--- src/rtl/mc_control_fsm_if.sv ---
// Signal bundle between the multicycle MIPS control FSM and its datapath.
// master = control unit side, slave = datapath / instruction register side.
interface mc_control_fsm_if #(
    parameter int CNT_W = 32
);
    logic [5:0]       op;
    logic             zero;
    logic             mem_ready;
    logic             IorD;
    logic             IRwrite;
    logic             memwrite;
    logic             memtoreg;
    logic             regwrite;
    logic             regdst;
    logic             alusrcA;
    logic             branch;
    logic             pcwrite;
    logic [1:0]       alusrcB;
    logic [2:0]       aluop;
    logic [1:0]       pcsrc;
    logic             zeroext;
    logic             pcen;
    logic             illegal;
    logic [3:0]       state_o;
    logic [CNT_W-1:0] retired;

    modport master (
        input  op, zero, mem_ready,
        output IorD, IRwrite, memwrite, memtoreg, regwrite, regdst, alusrcA,
               branch, pcwrite, alusrcB, aluop, pcsrc, zeroext, pcen, illegal,
               state_o, retired
    );

    modport slave (
        output op, zero, mem_ready,
        input  IorD, IRwrite, memwrite, memtoreg, regwrite, regdst, alusrcA,
               branch, pcwrite, alusrcB, aluop, pcsrc, zeroext, pcen, illegal,
               state_o, retired
    );
endinterface

--- src/rtl/mc_control_fsm.sv ---
// Main control FSM for the multicycle MIPS datapath: instruction sequencing,
// memory-ready waits, optional extended opcodes, sticky trap, retired counter.
//
// state   | meaning
// FETCH   | read instruction, PC+4; IR/PC written on mem_ready
// DECODE  | register read, branch target precompute
// MEMADR  | effective address for LW/SW
// MEMRD   | data read, wait for mem_ready
// MEMWB   | load result to rt
// MEMWR   | data write, wait for mem_ready
// EXECUTE | R-type ALU operation
// ALUWB   | R-type result to rd
// BRANCH  | BEQ/BNE compare and conditional PC update
// IMMEXEC | immediate ALU operation
// IMMWB   | immediate result to rt
// JUMP    | PC <- jump target
// TRAP    | illegal opcode, parked until reset
module mc_control_fsm #(
    parameter bit EXT_OPS = 1'b1,
    parameter int CNT_W   = 32
) (
    input logic              clk,
    input logic              reset_n,
    mc_control_fsm_if.master ctrl
);
    localparam logic [5:0] OP_RTYPE = 6'b000000;
    localparam logic [5:0] OP_LW    = 6'b100011;
    localparam logic [5:0] OP_SW    = 6'b101011;
    localparam logic [5:0] OP_BEQ   = 6'b000100;
    localparam logic [5:0] OP_BNE   = 6'b000101;
    localparam logic [5:0] OP_ADDI  = 6'b001000;
    localparam logic [5:0] OP_ANDI  = 6'b001100;
    localparam logic [5:0] OP_ORI   = 6'b001101;
    localparam logic [5:0] OP_SLTI  = 6'b001010;
    localparam logic [5:0] OP_J     = 6'b000010;

    typedef enum logic [3:0] {
        S_FETCH   = 4'd0,  S_DECODE = 4'd1,  S_MEMADR  = 4'd2,  S_MEMRD = 4'd3,
        S_MEMWB   = 4'd4,  S_MEMWR  = 4'd5,  S_EXECUTE = 4'd6,  S_ALUWB = 4'd7,
        S_BRANCH  = 4'd8,  S_IMMEXEC = 4'd9, S_IMMWB   = 4'd10, S_JUMP  = 4'd11,
        S_TRAP    = 4'd15
    } state_t;

    state_t           r_state;
    state_t           w_next;
    logic [CNT_W-1:0] r_retired;
    logic             w_retire;

    logic       w_iord, w_irwrite, w_memwrite, w_memtoreg, w_regwrite, w_regdst;
    logic       w_alusrca, w_branch, w_pcwrite, w_zeroext;
    logic [1:0] w_alusrcb, w_pcsrc;
    logic [2:0] w_aluop;

    always_ff @(posedge clk or negedge reset_n) begin
        if (!reset_n) r_state <= S_FETCH;
        else          r_state <= w_next;
    end

    always_comb begin
        w_next     = r_state;
        w_iord     = 1'b0;
        w_irwrite  = 1'b0;
        w_memwrite = 1'b0;
        w_memtoreg = 1'b0;
        w_regwrite = 1'b0;
        w_regdst   = 1'b0;
        w_alusrca  = 1'b0;
        w_branch   = 1'b0;
        w_pcwrite  = 1'b0;
        w_zeroext  = 1'b0;
        w_alusrcb  = 2'b00;
        w_pcsrc    = 2'b00;
        w_aluop    = 3'b000;
        case (r_state)
            S_FETCH: begin
                w_alusrcb = 2'b01;
                w_irwrite = ctrl.mem_ready;
                w_pcwrite = ctrl.mem_ready;
                if (ctrl.mem_ready) w_next = S_DECODE;
            end
            S_DECODE: begin
                w_alusrcb = 2'b11;
                case (ctrl.op)
                    OP_RTYPE:                   w_next = S_EXECUTE;
                    OP_LW, OP_SW:               w_next = S_MEMADR;
                    OP_BEQ:                     w_next = S_BRANCH;
                    OP_ADDI:                    w_next = S_IMMEXEC;
                    OP_J:                       w_next = S_JUMP;
                    OP_BNE:                     w_next = EXT_OPS ? S_BRANCH : S_TRAP;
                    OP_ANDI, OP_ORI, OP_SLTI:   w_next = EXT_OPS ? S_IMMEXEC : S_TRAP;
                    default:                    w_next = S_TRAP;
                endcase
            end
            S_MEMADR: begin
                w_alusrca = 1'b1;
                w_alusrcb = 2'b10;
                w_next    = (ctrl.op == OP_LW) ? S_MEMRD : S_MEMWR;
            end
            S_MEMRD: begin
                w_iord = 1'b1;
                if (ctrl.mem_ready) w_next = S_MEMWB;
            end
            S_MEMWB: begin
                w_memtoreg = 1'b1;
                w_regwrite = 1'b1;
                w_next     = S_FETCH;
            end
            S_MEMWR: begin
                w_iord     = 1'b1;
                w_memwrite = 1'b1;
                if (ctrl.mem_ready) w_next = S_FETCH;
            end
            S_EXECUTE: begin
                w_alusrca = 1'b1;
                w_aluop   = 3'b010;
                w_next    = S_ALUWB;
            end
            S_ALUWB: begin
                w_regdst   = 1'b1;
                w_regwrite = 1'b1;
                w_next     = S_FETCH;
            end
            S_BRANCH: begin
                w_alusrca = 1'b1;
                w_aluop   = 3'b001;
                w_pcsrc   = 2'b01;
                w_branch  = 1'b1;
                w_next    = S_FETCH;
            end
            S_IMMEXEC: begin
                w_alusrca = 1'b1;
                w_alusrcb = 2'b10;
                case (ctrl.op)
                    OP_ANDI: w_aluop = 3'b011;
                    OP_ORI:  w_aluop = 3'b100;
                    OP_SLTI: w_aluop = 3'b101;
                    default: w_aluop = 3'b000;
                endcase
                w_zeroext = (ctrl.op == OP_ANDI) || (ctrl.op == OP_ORI);
                w_next    = S_IMMWB;
            end
            S_IMMWB: begin
                w_regwrite = 1'b1;
                w_next     = S_FETCH;
            end
            S_JUMP: begin
                w_pcsrc   = 2'b10;
                w_pcwrite = 1'b1;
                w_next    = S_FETCH;
            end
            S_TRAP:  w_next = S_TRAP;
            default: w_next = S_TRAP;
        endcase
    end

    // An instruction retires on the edge that returns to FETCH; TRAP never returns.
    assign w_retire = (w_next == S_FETCH) && (r_state != S_FETCH);

    always_ff @(posedge clk or negedge reset_n) begin
        if (!reset_n)      r_retired <= '0;
        else if (w_retire) r_retired <= r_retired + CNT_W'(1);
    end

    assign ctrl.IorD     = w_iord;
    assign ctrl.IRwrite  = w_irwrite;
    assign ctrl.memwrite = w_memwrite;
    assign ctrl.memtoreg = w_memtoreg;
    assign ctrl.regwrite = w_regwrite;
    assign ctrl.regdst   = w_regdst;
    assign ctrl.alusrcA  = w_alusrca;
    assign ctrl.branch   = w_branch;
    assign ctrl.pcwrite  = w_pcwrite;
    assign ctrl.alusrcB  = w_alusrcb;
    assign ctrl.aluop    = w_aluop;
    assign ctrl.pcsrc    = w_pcsrc;
    assign ctrl.zeroext  = w_zeroext;
    assign ctrl.pcen     = w_pcwrite | (w_branch & (ctrl.zero ^ (ctrl.op == OP_BNE)));
    assign ctrl.illegal  = (r_state == S_TRAP);
    assign ctrl.state_o  = r_state;
    assign ctrl.retired  = r_retired;
endmodule

--- src/flat_wrapper.sv ---
// flat-port wrapper written by rule: the top's interface ports become plain ports
module mc_control_fsm_flat 
#(
    parameter bit EXT_OPS = 1'b1,
    parameter int CNT_W   = 32
)
  (clk, reset_n, ctrl_op, ctrl_zero, ctrl_mem_ready, ctrl_IorD, ctrl_IRwrite, ctrl_memwrite, ctrl_memtoreg, ctrl_regwrite, ctrl_regdst, ctrl_alusrcA, ctrl_branch, ctrl_pcwrite, ctrl_alusrcB, ctrl_aluop, ctrl_pcsrc, ctrl_zeroext, ctrl_pcen, ctrl_illegal, ctrl_state_o, ctrl_retired);
  mc_control_fsm_if #(.CNT_W(CNT_W)) ctrl_i ();
  input logic clk;
  input logic reset_n;
  input wire logic [$bits(ctrl_i.op)-1:0] ctrl_op;
  input wire logic [$bits(ctrl_i.zero)-1:0] ctrl_zero;
  input wire logic [$bits(ctrl_i.mem_ready)-1:0] ctrl_mem_ready;
  output wire logic [$bits(ctrl_i.IorD)-1:0] ctrl_IorD;
  output wire logic [$bits(ctrl_i.IRwrite)-1:0] ctrl_IRwrite;
  output wire logic [$bits(ctrl_i.memwrite)-1:0] ctrl_memwrite;
  output wire logic [$bits(ctrl_i.memtoreg)-1:0] ctrl_memtoreg;
  output wire logic [$bits(ctrl_i.regwrite)-1:0] ctrl_regwrite;
  output wire logic [$bits(ctrl_i.regdst)-1:0] ctrl_regdst;
  output wire logic [$bits(ctrl_i.alusrcA)-1:0] ctrl_alusrcA;
  output wire logic [$bits(ctrl_i.branch)-1:0] ctrl_branch;
  output wire logic [$bits(ctrl_i.pcwrite)-1:0] ctrl_pcwrite;
  output wire logic [$bits(ctrl_i.alusrcB)-1:0] ctrl_alusrcB;
  output wire logic [$bits(ctrl_i.aluop)-1:0] ctrl_aluop;
  output wire logic [$bits(ctrl_i.pcsrc)-1:0] ctrl_pcsrc;
  output wire logic [$bits(ctrl_i.zeroext)-1:0] ctrl_zeroext;
  output wire logic [$bits(ctrl_i.pcen)-1:0] ctrl_pcen;
  output wire logic [$bits(ctrl_i.illegal)-1:0] ctrl_illegal;
  output wire logic [$bits(ctrl_i.state_o)-1:0] ctrl_state_o;
  output wire logic [$bits(ctrl_i.retired)-1:0] ctrl_retired;
  assign ctrl_i.op = ctrl_op;
  assign ctrl_i.zero = ctrl_zero;
  assign ctrl_i.mem_ready = ctrl_mem_ready;
  assign ctrl_IorD = ctrl_i.IorD;
  assign ctrl_IRwrite = ctrl_i.IRwrite;
  assign ctrl_memwrite = ctrl_i.memwrite;
  assign ctrl_memtoreg = ctrl_i.memtoreg;
  assign ctrl_regwrite = ctrl_i.regwrite;
  assign ctrl_regdst = ctrl_i.regdst;
  assign ctrl_alusrcA = ctrl_i.alusrcA;
  assign ctrl_branch = ctrl_i.branch;
  assign ctrl_pcwrite = ctrl_i.pcwrite;
  assign ctrl_alusrcB = ctrl_i.alusrcB;
  assign ctrl_aluop = ctrl_i.aluop;
  assign ctrl_pcsrc = ctrl_i.pcsrc;
  assign ctrl_zeroext = ctrl_i.zeroext;
  assign ctrl_pcen = ctrl_i.pcen;
  assign ctrl_illegal = ctrl_i.illegal;
  assign ctrl_state_o = ctrl_i.state_o;
  assign ctrl_retired = ctrl_i.retired;
  mc_control_fsm #(.EXT_OPS(EXT_OPS), .CNT_W(CNT_W)) u_core (.clk(clk), .reset_n(reset_n), .ctrl(ctrl_i));
endmodule
--- config.mk ---
export PLATFORM = ihp-sg13g2
export DESIGN_NAME = mc_control_fsm_flat
export DESIGN_NICKNAME = d
export VERILOG_FILES = /design/src/rtl/mc_control_fsm_if.sv /design/src/rtl/mc_control_fsm.sv /design/src/flat_wrapper.sv
export SDC_FILE = /design/constraint.sdc
export NUM_CORES = 1
export LEC_CHECK = 0
export ABC_AREA = 1
export BUFFER_PORTS_ARGS = -buffer_cell sg13g2_buf_2
export CAP_MARGIN = 20
export CORE_UTILIZATION = 41
export CTS_CLUSTER_DIAMETER = 80
export DETAILED_ROUTE_END_ITERATION = 8
export GPL_TIMING_DRIVEN = 0
export HOLD_SLACK_MARGIN = 0.08
export PLACE_DENSITY = 0.73
export SLEW_MARGIN = 25
export SYNTH_ARGS = -nofsm -noshare
export SYNTH_HDL_FRONTEND = slang
export SYNTH_SLANG_ARGS = --single-unit
--- constraint.sdc ---
create_clock -name clk -period 2.3 [get_ports clk]
set_input_delay 0.345 -clock clk [delete_from_list [all_inputs] [get_ports clk]]
set_output_delay 0.345 -clock clk [all_outputs]
set_load 0.005 [all_outputs]
==> flow_summary.json, run 1 <==
{
  "worstSetupEndpointType": "register",
  "r2r-start": "u_core.ctrl.state_o[1]$_DFF_PN0_",
  "n_fill_cell": 508,
  "grt_pass1_wl_um": 10500,
  "ys_warn_count": 1,
  "metal3_length_um": 2820,
  "cts_buffers": 9,
  "clk-insertion-delay-late_ns": 0.22,
  "syn_nets": 244,
  "synth.avg_cell_area_um2": 15.1,
  "crit_family": "simple AND/OR/NAND/NOR gates",
  "cts_resized": 0,
  "startpoint": "u_core.ctrl.state_o[1]$_DFF_PN0_",
  "tightest_slew_ns": 0.368,
  "fin_area_um2": 4310,
  "yosys_register_bits": 36,
  "grt_use_metal4_pct": 0.175,
  "reg2reg_to": "u_core.ctrl.retired[24]$_DFFE_PN0P_",
  "tap_cells": 0,
  "rows": 24,
  "synth_cells": 234,
  "cts_hold_buffers": 0,
  "cp_max_fo": 7,
  "power.internal_mw": 0.981,
  "hold_viol": 0,
  "viasPerCell": 5.31,
  "crit_end": "u_core.ctrl.retired[24]$_DFFE_PN0P_",
  "crit_top_cell": "nor2_2",
  "grt_start_max_net_pins": 9,
  "setup_violations": 0,
  "drt_iter0_drc": 71,
  "seq_area_um2": 1760,
  "fin_skew_ns": 0.00398,
  "tns_ns": 0,
  "vias": 1677,
  "crit_buf_inv": 1,
  "fin_crit_sh_pct": 80.7,
  "firstDrtPassIters": 4,
  "dp_hpwl_um": 5480,
  "multi_input_area_um2": 1580,
  "p_per_area_nw_per_um2": 264,
  "fmax_ghz": 0.538,
  "antenna_found_initial": 0,
  "overflow": 0,
  "worstPathRequired_ns": 2.40,
  "most-common-layout-cells": "buf_2, inv_1, dfrbpq_1",
  "wl_metal4_um": 96,
  "place_congestion": 0.473,
  "finalMaxSlewViolations": 0,
  "rrSetupSlack_ns": 0.44,
  "cts_buffer_depth": 2,
  "drtAntennaViolNets": 0,
  "wirelength_um": 6670,
  "period_minus_slack_ns": 1.86,
  "grtUsagemetal3_pct": 9.09,
  "worst_ir_drop_vdd_mv": 2.73,
  "relSlewSlack_pct": 85.3,
  "arrival_ns": 1.96,
  "synth_ff_type": "dfrbpq_1",
  "nNetsFinal": 324,
  "hp-class": "register to register",
  "clkPwrFrac_pct": 25.4,
  "grt.busiest_layer": "Metal2",
  "synth_area_um2": 3540,
  "io_pins": 65,
  "root_buffer": "buf_4",
  "start_util_pct": 42.1,
  "cts_tree": "done",
  "grt_pass1_vias": 1747,
  "ys_types": 25,
  "leakagePower_nw": 275,
  "postPlaceCellArea_um2": 4160,
  "grt_usage_pct": 5.86,
  "wl_metal2_um": 3750,
  "sequentialPowerShare_pct": 72.4,
  "drv_fanout": 0,
  "htreeDepth": 3,
  "path_cells": "inv_4 > nand2_2 > nor2_2 > nor2_2 > nor2b_2 > nand3_1 > nor2_2 > nand4_1 > nor3_2 > nand2_2 > nor2_2 > nand2_2 > nor2_1 > a21oi_1",
  "swShare_pct": 13.8,
  "cp_num_cells": 14,
  "remaining_drc_errors": 0,
  "p_comb_share_pct": 2.2,
  "clk_pin_slew_ns": 0.04,
  "final_common_cell": "buf_2",
  "p_sw_mw": 0.157,
  "critPathSlowestCell": "nand4_1",
  "max-cap-violations": 0,
  "rsz0062_at_grt": "no",
  "drive_gt1_share_pct": 31.3,
  "cts_setup_buffers": 0,
  "die_h_um": 128,
  "core_um2": 8400,
  "cts.sinks": 36,
  "cpPeakStageDelay_ns": 0.33,
  "syn2layout_area_growth_pct": 21.7,
  "setup.worst_path.class": "register to register",
  "reg2reg_depth": 14,
  "start_kind": "register",
  "diodes": 0,
  "grtUsagemetal2_pct": 14.9,
  "wl_per_cell_um": 21.1,
  "status": "finished clean",
  "die_w_um": 128,
  "ys_seq_area_share_pct": 49.8,
  "numPortBuffers": 64,
  "die-area_um2": 16400
}
-- worst min-delay path by stage --
stage | from | to | slack, ns | cells past startpoint
floorplan | u_core.ctrl.retired[9]$_DFFE_PN0P_ | u_core.ctrl.retired[9]$_DFFE_PN0P_ | 0.28 | 1
global placement | u_core.ctrl.retired[28]$_DFFE_PN0P_ | u_core.ctrl.retired[28]$_DFFE_PN0P_ | 0.28 | 1
detailed placement | u_core.ctrl.retired[28]$_DFFE_PN0P_ | u_core.ctrl.retired[28]$_DFFE_PN0P_ | 0.28 | 1
CTS | u_core.ctrl.retired[28]$_DFFE_PN0P_ | u_core.ctrl.retired[28]$_DFFE_PN0P_ | 0.29 | 1
global route | reset_n | u_core.ctrl.retired[6]$_DFFE_PN0P_ | 0.28 | 1
finish | u_core.ctrl.retired[28]$_DFFE_PN0P_ | u_core.ctrl.retired[28]$_DFFE_PN0P_ | 0.29 | 1
-- per-stage QoR --
| stage | total power, mW | setup slack, ns | util [%] | hold WS [ns] | instances |
|---|---|---|---|---|---|
| 3_3_place_gp | 0.856 | 0.335 | 49.0 | 0.281 | 298 |
| 6_report | 1.14 | 0.443 | 51.3 | 0.289 | 316 |
| 5_1_grt | 1.18 | 0.178 | 51.3 | 0.285 | 316 |
| 3_5_place_dp | 0.859 | 0.319 | 49.5 | 0.282 | 303 |
| 4_1_cts | 1.15 | 0.439 | 51.3 | 0.294 | 316 |
| 2_1_floorplan | 0.841 | 0.653 | - | 0.277 | 234 |
-- cell usage after synthesis, drive strengths merged, types with 2 or more instances --
cell / count / area, µm²
inv: 34 / 192
nor2b: 18 / 181
nand2: 38 / 308
dfrbpq: 36 / 1760
xnor2: 11 / 160
o21ai: 6 / 54.4
xor2: 9 / 131
nand2b: 4 / 36.3
nand4: 7 / 76.2
nor2: 34 / 276
nand3: 13 / 118
nor4: 2 / 21.8
nor3: 7 / 78.0
a21oi: 10 / 90.7
-- final cells by class --
cell class                      instances  share of cell area [%]
Sequential cell                        36                    40.9
Clock inverter                          4                   0.505
Timing Repair Buffer                   69                    14.3
Multi-Input combinational cell        163                    36.6
Buffer                                  1                   0.168
Inverter                               34                    4.46
Clock buffer                            9                    3.03
-- power groups by stage --
stage / Combinational (mW) / Sequential, mW / Clock [mW]
final: 0.0247 / 0.824 / 0.289
after global routing: 0.0276 / 0.823 / 0.329
after floorplan: 0.00680 / 0.834 / 0
after CTS: 0.0250 / 0.824 / 0.300
after detailed placement: 0.0250 / 0.834 / 0
after global placement: 0.0222 / 0.834 / 0
-- logic make-up after synthesis --
kind of cell	after synthesis	synth area share, %
compound gates	18	4.77
simple gates	125	31.6
buf+inv	35	5.64
xor+xnor	20	8.20
flops	36	49.8
-- metal layers --
metal / share of wire, % / up-vias
Metal5: 0 / -
Metal4: 1.4 / 0
Metal3: 42 / 10
Metal2: 56 / 739
Metal1: - / 928
-- state kept, by name, indices dropped and copies added (netlist names) --
signal	flops
u_core.ctrl.retired	32
u_core.ctrl.state_o	4
No activity file was read; power rests on OpenSTA's default activity.
==> inputs of run 2 (changes only) <==
==> constraint.sdc (replaced) <==
create_clock -name clk -period 1.9 [get_ports clk]
set_input_delay 0.285 -clock clk [delete_from_list [all_inputs] [get_ports clk]]
set_output_delay 0.285 -clock clk [all_outputs]
set_load 0.005 [all_outputs]
==> run 2 against run 1 <==
  * Worst hold slack got worse by 0.043 ns
  * Clock power rose by 21%
  * First-iteration DRC count fell by 28%
  * Global-route usage did not move
  * Largest cell class unchanged
  * Largest power group unchanged
==> flow_summary.json, run 2 (same netlist as run 1, synthesis figures left out) <==
{
  "status": "finished clean",
  "leakagePower_nw": 271,
  "antenna_found_initial": 0,
  "firstDrtPassIters": 4,
  "tap_cells": 0,
  "grt_pass1_vias": 1747,
  "clk_pin_slew_ns": 0.04,
  "max-cap-violations": 0,
  "fin_crit_sh_pct": 90.4,
  "cts.sinks": 36,
  "cts_buffers": 9,
  "fin_skew_ns": 0.00377,
  "rows": 24,
  "worstPathRequired_ns": 1.99,
  "die_w_um": 128,
  "grt_usage_pct": 5.86,
  "remaining_drc_errors": 0,
  "timing.hold.ws_ns": 0.247,
  "die-area_um2": 16400,
  "diodes": 0,
  "io_pins": 65,
  "syn2layout_area_growth_pct": 23.6,
  "swShare_pct": 13.8,
  "cts_tree": "done",
  "critPathSlowestCell": "nand4_1",
  "final_util_pct": 52.1,
  "p_per_area_nw_per_um2": 315,
  "cp_max_fo": 5,
  "power.internal_mw": 1.19,
  "cpPeakStageDelay_ns": 0.30,
  "nNetsFinal": 330,
  "grt_start_max_net_pins": 9,
  "n_fill_cell": 502,
  "clk-insertion-delay-late_ns": 0.22,
  "fmax_ghz": 0.582,
  "drv_fanout": 0,
  "p_sw_mw": 0.190,
  "fin_area_um2": 4380,
  "dp_hpwl_um": 5480,
  "worst_ir_drop_vdd_mv": 3.32,
  "crit_family": "simple AND/OR/NAND/NOR gates",
  "overflow": 0,
  "final_common_cell": "buf_2",
  "setup_violations": 0,
  "wl_per_cell_um": 20.9,
  "setup.worst_path.class": "register to register",
  "postPlaceCellArea_um2": 4160,
  "place_congestion": 0.473,
  "vias": 1697,
  "hold_viol": 0,
  "root_buffer": "buf_4",
  "tightest_slew_ns": 0.305,
  "power_mw": 1.38,
  "hp-class": "input port to asynchronous set/reset pin",
  "finalMaxSlewViolations": 0,
  "most-common-layout-cells": "buf_2, inv_1, dfrbpq_1",
  "crit_top_cell": "nand4_1",
  "relSlewSlack_pct": 87.8,
  "grt_pass1_wl_um": 10500,
  "viasPerCell": 5.27,
  "cp_num_cells": 8,
  "reg2reg_depth": 8,
  "largest_register_ffs": 32,
  "p_comb_share_pct": 2.2,
  "wirelength_um": 6750,
  "htreeDepth": 3,
  "sequentialPowerShare_pct": 72.4,
  "die_h_um": 128,
  "arrival_ns": 1.81,
  "path_cells": "nand4_1 > nor4_1 > nand4_1 > nor2b_2 > nand3_1 > buf_1 > o21ai_1 > nor2b_1",
  "drive_gt1_share_pct": 32.6,
  "clkPwrFrac_pct": 25.4,
  "start_util_pct": 42.1,
  "crit_buf_inv": 1,
  "cts_buffer_depth": 2,
  "core_um2": 8400,
  "drtAntennaViolNets": 0,
  "period_minus_slack_ns": 1.72,
  "start_kind": "register",
  "numPortBuffers": 64,
  "drt_iter0_drc": 51,
  "worstSetupEndpointType": "register"
}
run 2: changes by cell type in the layout (fill, tap and decap cells not counted), sizes merged:
| cell | previous run | this run |
|---|---|---|
| buf | 79 | 85 |
run 2: power by group through the flow:
stage	combinational [mW]	clock (mW)	sequential, mW
after CTS	0.0303	0.363	0.997
after global placement	0.0269	0	1.01
after floorplan	0.00823	0	1.01
after detailed placement	0.0303	0	1.01
after global routing	0.0335	0.399	0.996
final	0.0300	0.350	0.998
run 2: what timing repair did:
action | CTS | global route
gates resized for setup | 0 | 5
setup endpoints to repair | 0 | 11
hold buffers | 0 | 0
setup buffers | 0 | 6
run 2: cell type report:
type	count	area (µm²)	area share, %
inverter	34	192	4.39
multi-input combinational	163	1590	36.4
sequential	36	1770	40.4
clock inverter	4	21.8	0.498
clock buffer	9	131	2.99
buffer	1	7.26	0.166
timing repair buffer	75	662	15.1
run 2: stage by stage:
| step | setup WS (ns) | instances | setup TNS (ns) |
|---|---|---|---|
| final | 0.182 | 322 | 0 |
| after global routing | -0.00632 | 322 | -0.00776 |
| after detailed placement | -0.0210 | 303 | -0.0269 |
| after CTS | 0.0393 | 316 | 0 |
| after global placement | -0.00488 | 298 | -0.00488 |
| after floorplan | 0.313 | 234 | 0 |
run 2: path summary, 6_finish.rpt:
path                                                      from                                   to  slack, ns
max in group asynchronous                              reset_n   u_core.ctrl.retired[0]$_DFFE_PN0P_       1.10
min reg2reg                u_core.ctrl.retired[28]$_DFFE_PN0P_  u_core.ctrl.retired[28]$_DFFE_PN0P_       0.29
min in group clk           u_core.ctrl.retired[28]$_DFFE_PN0P_  u_core.ctrl.retired[28]$_DFFE_PN0P_       0.29
max                        u_core.ctrl.retired[15]$_DFFE_PN0P_  u_core.ctrl.retired[29]$_DFFE_PN0P_       0.18
max reg2reg                u_core.ctrl.retired[15]$_DFFE_PN0P_  u_core.ctrl.retired[29]$_DFFE_PN0P_       0.18
min                                                    reset_n   u_core.ctrl.retired[6]$_DFFE_PN0P_       0.25
run 2: routing by layer:
layer,vias up,GRT usage (%),wire [µm]
Metal4,0,0.175,120
Metal2,744,14.9,3800
Metal1,940,-,-
Metal3,13,9.09,2820
Metal5,-,0,0
==> inputs of run 3 (changes only) <==
--- a/config.mk
+++ b/config.mk
@@ -8,12 +8,13 @@
 export ABC_AREA = 1
 export BUFFER_PORTS_ARGS = -buffer_cell sg13g2_buf_2
 export CAP_MARGIN = 20
-export CORE_UTILIZATION = 41
+export CORE_MARGIN = 22
+export CORE_UTILIZATION = 39
 export CTS_CLUSTER_DIAMETER = 80
 export DETAILED_ROUTE_END_ITERATION = 8
 export GPL_TIMING_DRIVEN = 0
 export HOLD_SLACK_MARGIN = 0.08
-export PLACE_DENSITY = 0.73
+export PLACE_DENSITY = 0.7
 export SLEW_MARGIN = 25
 export SYNTH_ARGS = -nofsm -noshare
 export SYNTH_HDL_FRONTEND = slang
==> run 3 against run 2 <==
  * Maximum frequency increased by 1.1%
  * Critical endpoint is now u_core.ctrl.retired[8]$_DFFE_PN0P_
  * Power is 0.24% higher
  * Sequential share of layout area is 0.11 points higher
  * Via count fell by 2.5%
==> flow_summary.json, run 3 (same netlist as run 1, synthesis figures left out) <==
{
  "status": "finished clean",
  "p_per_area_nw_per_um2": 317,
  "worstPathRequired_ns": 2.01,
  "cpPeakStageDelay_ns": 0.23,
  "fin_area_um2": 4360,
  "drive_gt1_share_pct": 31.7,
  "final_common_cell": "buf_2",
  "clk_pin_slew_ns": 0.04,
  "dp_hpwl_um": 5830,
  "fin_skew_ns": 0.00528,
  "grt_pass1_vias": 1698,
  "relSlewSlack_pct": 89.8,
  "path_cells": "inv_1 > nand2_2 > nor2_2 > nor2_2 > nor2b_2 > nand3_1 > nor2_2 > nand2_2 > inv_2 > nand3_1 > nor2b_2 > nand2_1 > nor2b_2 > a21oi_1 > nor2b_1",
  "viasPerCell": 5.14,
  "wirelength_um": 7030,
  "core_um2": 8980,
  "numPortBuffers": 64,
  "grt_usage_pct": 5.12,
  "grt_pass1_wl_um": 10800,
  "hold_viol": 0,
  "crit_family": "simple AND/OR/NAND/NOR gates",
  "tap_cells": 0,
  "firstDrtPassIters": 4,
  "grtUsagemetal3_pct": 8.28,
  "fin_crit_sh_pct": 89.4,
  "drv_fanout": 0,
  "setup.worst_path.class": "register to register",
  "timing.hold.ws_ns": 0.292,
  "drtAntennaViolNets": 0,
  "tightest_slew_ns": 0.256,
  "syn2layout_area_growth_pct": 23.2,
  "remaining_drc_errors": 0,
  "place_congestion": 0.526,
  "grtUsagemetal2_pct": 12.7,
  "cts.sinks": 36,
  "cts_tree": "done",
  "grt_start_max_net_pins": 9,
  "max-cap-violations": 0,
  "htreeDepth": 3,
  "antenna_found_initial": 0,
  "rows": 25,
  "grt.busiest_layer": "Metal2",
  "arrival_ns": 1.81,
  "finalMaxSlewViolations": 0,
  "drt_iter0_drc": 95,
  "cts_buffer_depth": 2,
  "setup_violations": 0,
  "worst_ir_drop_vdd_mv": 2.10,
  "die-area_um2": 19400,
  "cp_max_fo": 5,
  "io_pins": 65,
  "clk-insertion-delay-late_ns": 0.22,
  "overflow": 0,
  "cts_buffers": 9,
  "root_buffer": "buf_4",
  "hp-class": "register to register",
  "vias": 1655,
  "worstSetupEndpointType": "register",
  "leakagePower_nw": 305,
  "diodes": 0,
  "grt_use_metal4_pct": 0,
  "start_kind": "register",
  "die_w_um": 139,
  "final_util_pct": 48.5,
  "crit_buf_inv": 2,
  "die_h_um": 139,
  "start_util_pct": 39.4,
  "wl_per_cell_um": 21.8,
  "rsz0062_at_grt": "no",
  "critPathSlowestCell": "dfrbpq_1",
  "fmax_ghz": 0.588,
  "tns_ns": 0,
  "nNetsFinal": 330,
  "most-common-layout-cells": "buf_2, inv_1, dfrbpq_1",
  "period_minus_slack_ns": 1.70,
  "postPlaceCellArea_um2": 4160,
  "largest_register_ffs": 32
}
## run 3: final timing paths
check | start | slack (ns) | cells after the start | end
setup / recovery | u_core.ctrl.state_o[2]$_DFF_PN0_ | 0.20 | 15 | u_core.ctrl.retired[8]$_DFFE_PN0P_
hold / removal | u_core.ctrl.retired[28]$_DFFE_PN0P_ | 0.29 | 1 | u_core.ctrl.retired[28]$_DFFE_PN0P_
setup reg to reg | u_core.ctrl.state_o[2]$_DFF_PN0_ | 0.20 | 15 | u_core.ctrl.retired[8]$_DFFE_PN0P_
hold reg to reg | u_core.ctrl.retired[28]$_DFFE_PN0P_ | 0.29 | 1 | u_core.ctrl.retired[28]$_DFFE_PN0P_
max in group asynchronous | reset_n | 0.97 | 4 | u_core.ctrl.retired[10]$_DFFE_PN0P_
min in group asynchronous | reset_n | 0.38 | 2 | u_core.ctrl.retired[6]$_DFFE_PN0P_
## run 3: area by class of cell
| type | count | area (µm²) |
|---|---|---|
| clock buffers | 9 | 131 |
| inverters | 34 | 192 |
| flip-flops and latches | 36 | 1770 |
| multi-input cells | 163 | 1580 |
| plain buffers | 1 | 7.26 |
| repair buffers | 75 | 662 |
| fillers | 556 | 4620 |
| clock inverters | 4 | 21.8 |
## run 3: timing repair
item                       CTS  global route
hold buffers                 0             0
gates resized for setup      0             2
setup buffers                0             5
setup endpoints to repair    0            11
## run 3: through the flow
step                power [mW]  setup WS [ns]  std cells
global placement          1.04        0.00211        298
global route              1.42        0.00698        322
finish                    1.38          0.201        322
detailed placement        1.04        -0.0329        304
CTS                       1.39         0.0358        317
floorplan                 1.02          0.313        234
## run 3: metal layers
metal	vias up	routed length (µm)
Metal5	-	0
Metal4	0	83
Metal3	16	3030
Metal2	694	3920
Metal1	945	-
## run 3: power breakdown
part	switching, mW	internal (mW)
logic	0.0203	0.0101
registers	0	0.998
clock network	0.173	0.180
## run 3: worst register-to-register path: stages (launching register included)
cell,delay [ns]
dfrbpq_1,0.23
inv_1,0.06
nand2_2,0.06
nor2_2,0.07
nor2_2,0.08
nor2b_2,0.11
nand3_1,0.10
nor2_2,0.10
nand2_2,0.12
inv_2,0.08
nand3_1,0.15
nor2b_2,0.10
nand2_1,0.12
nor2b_2,0.09
a21oi_1,0.08
nor2b_1,0.05
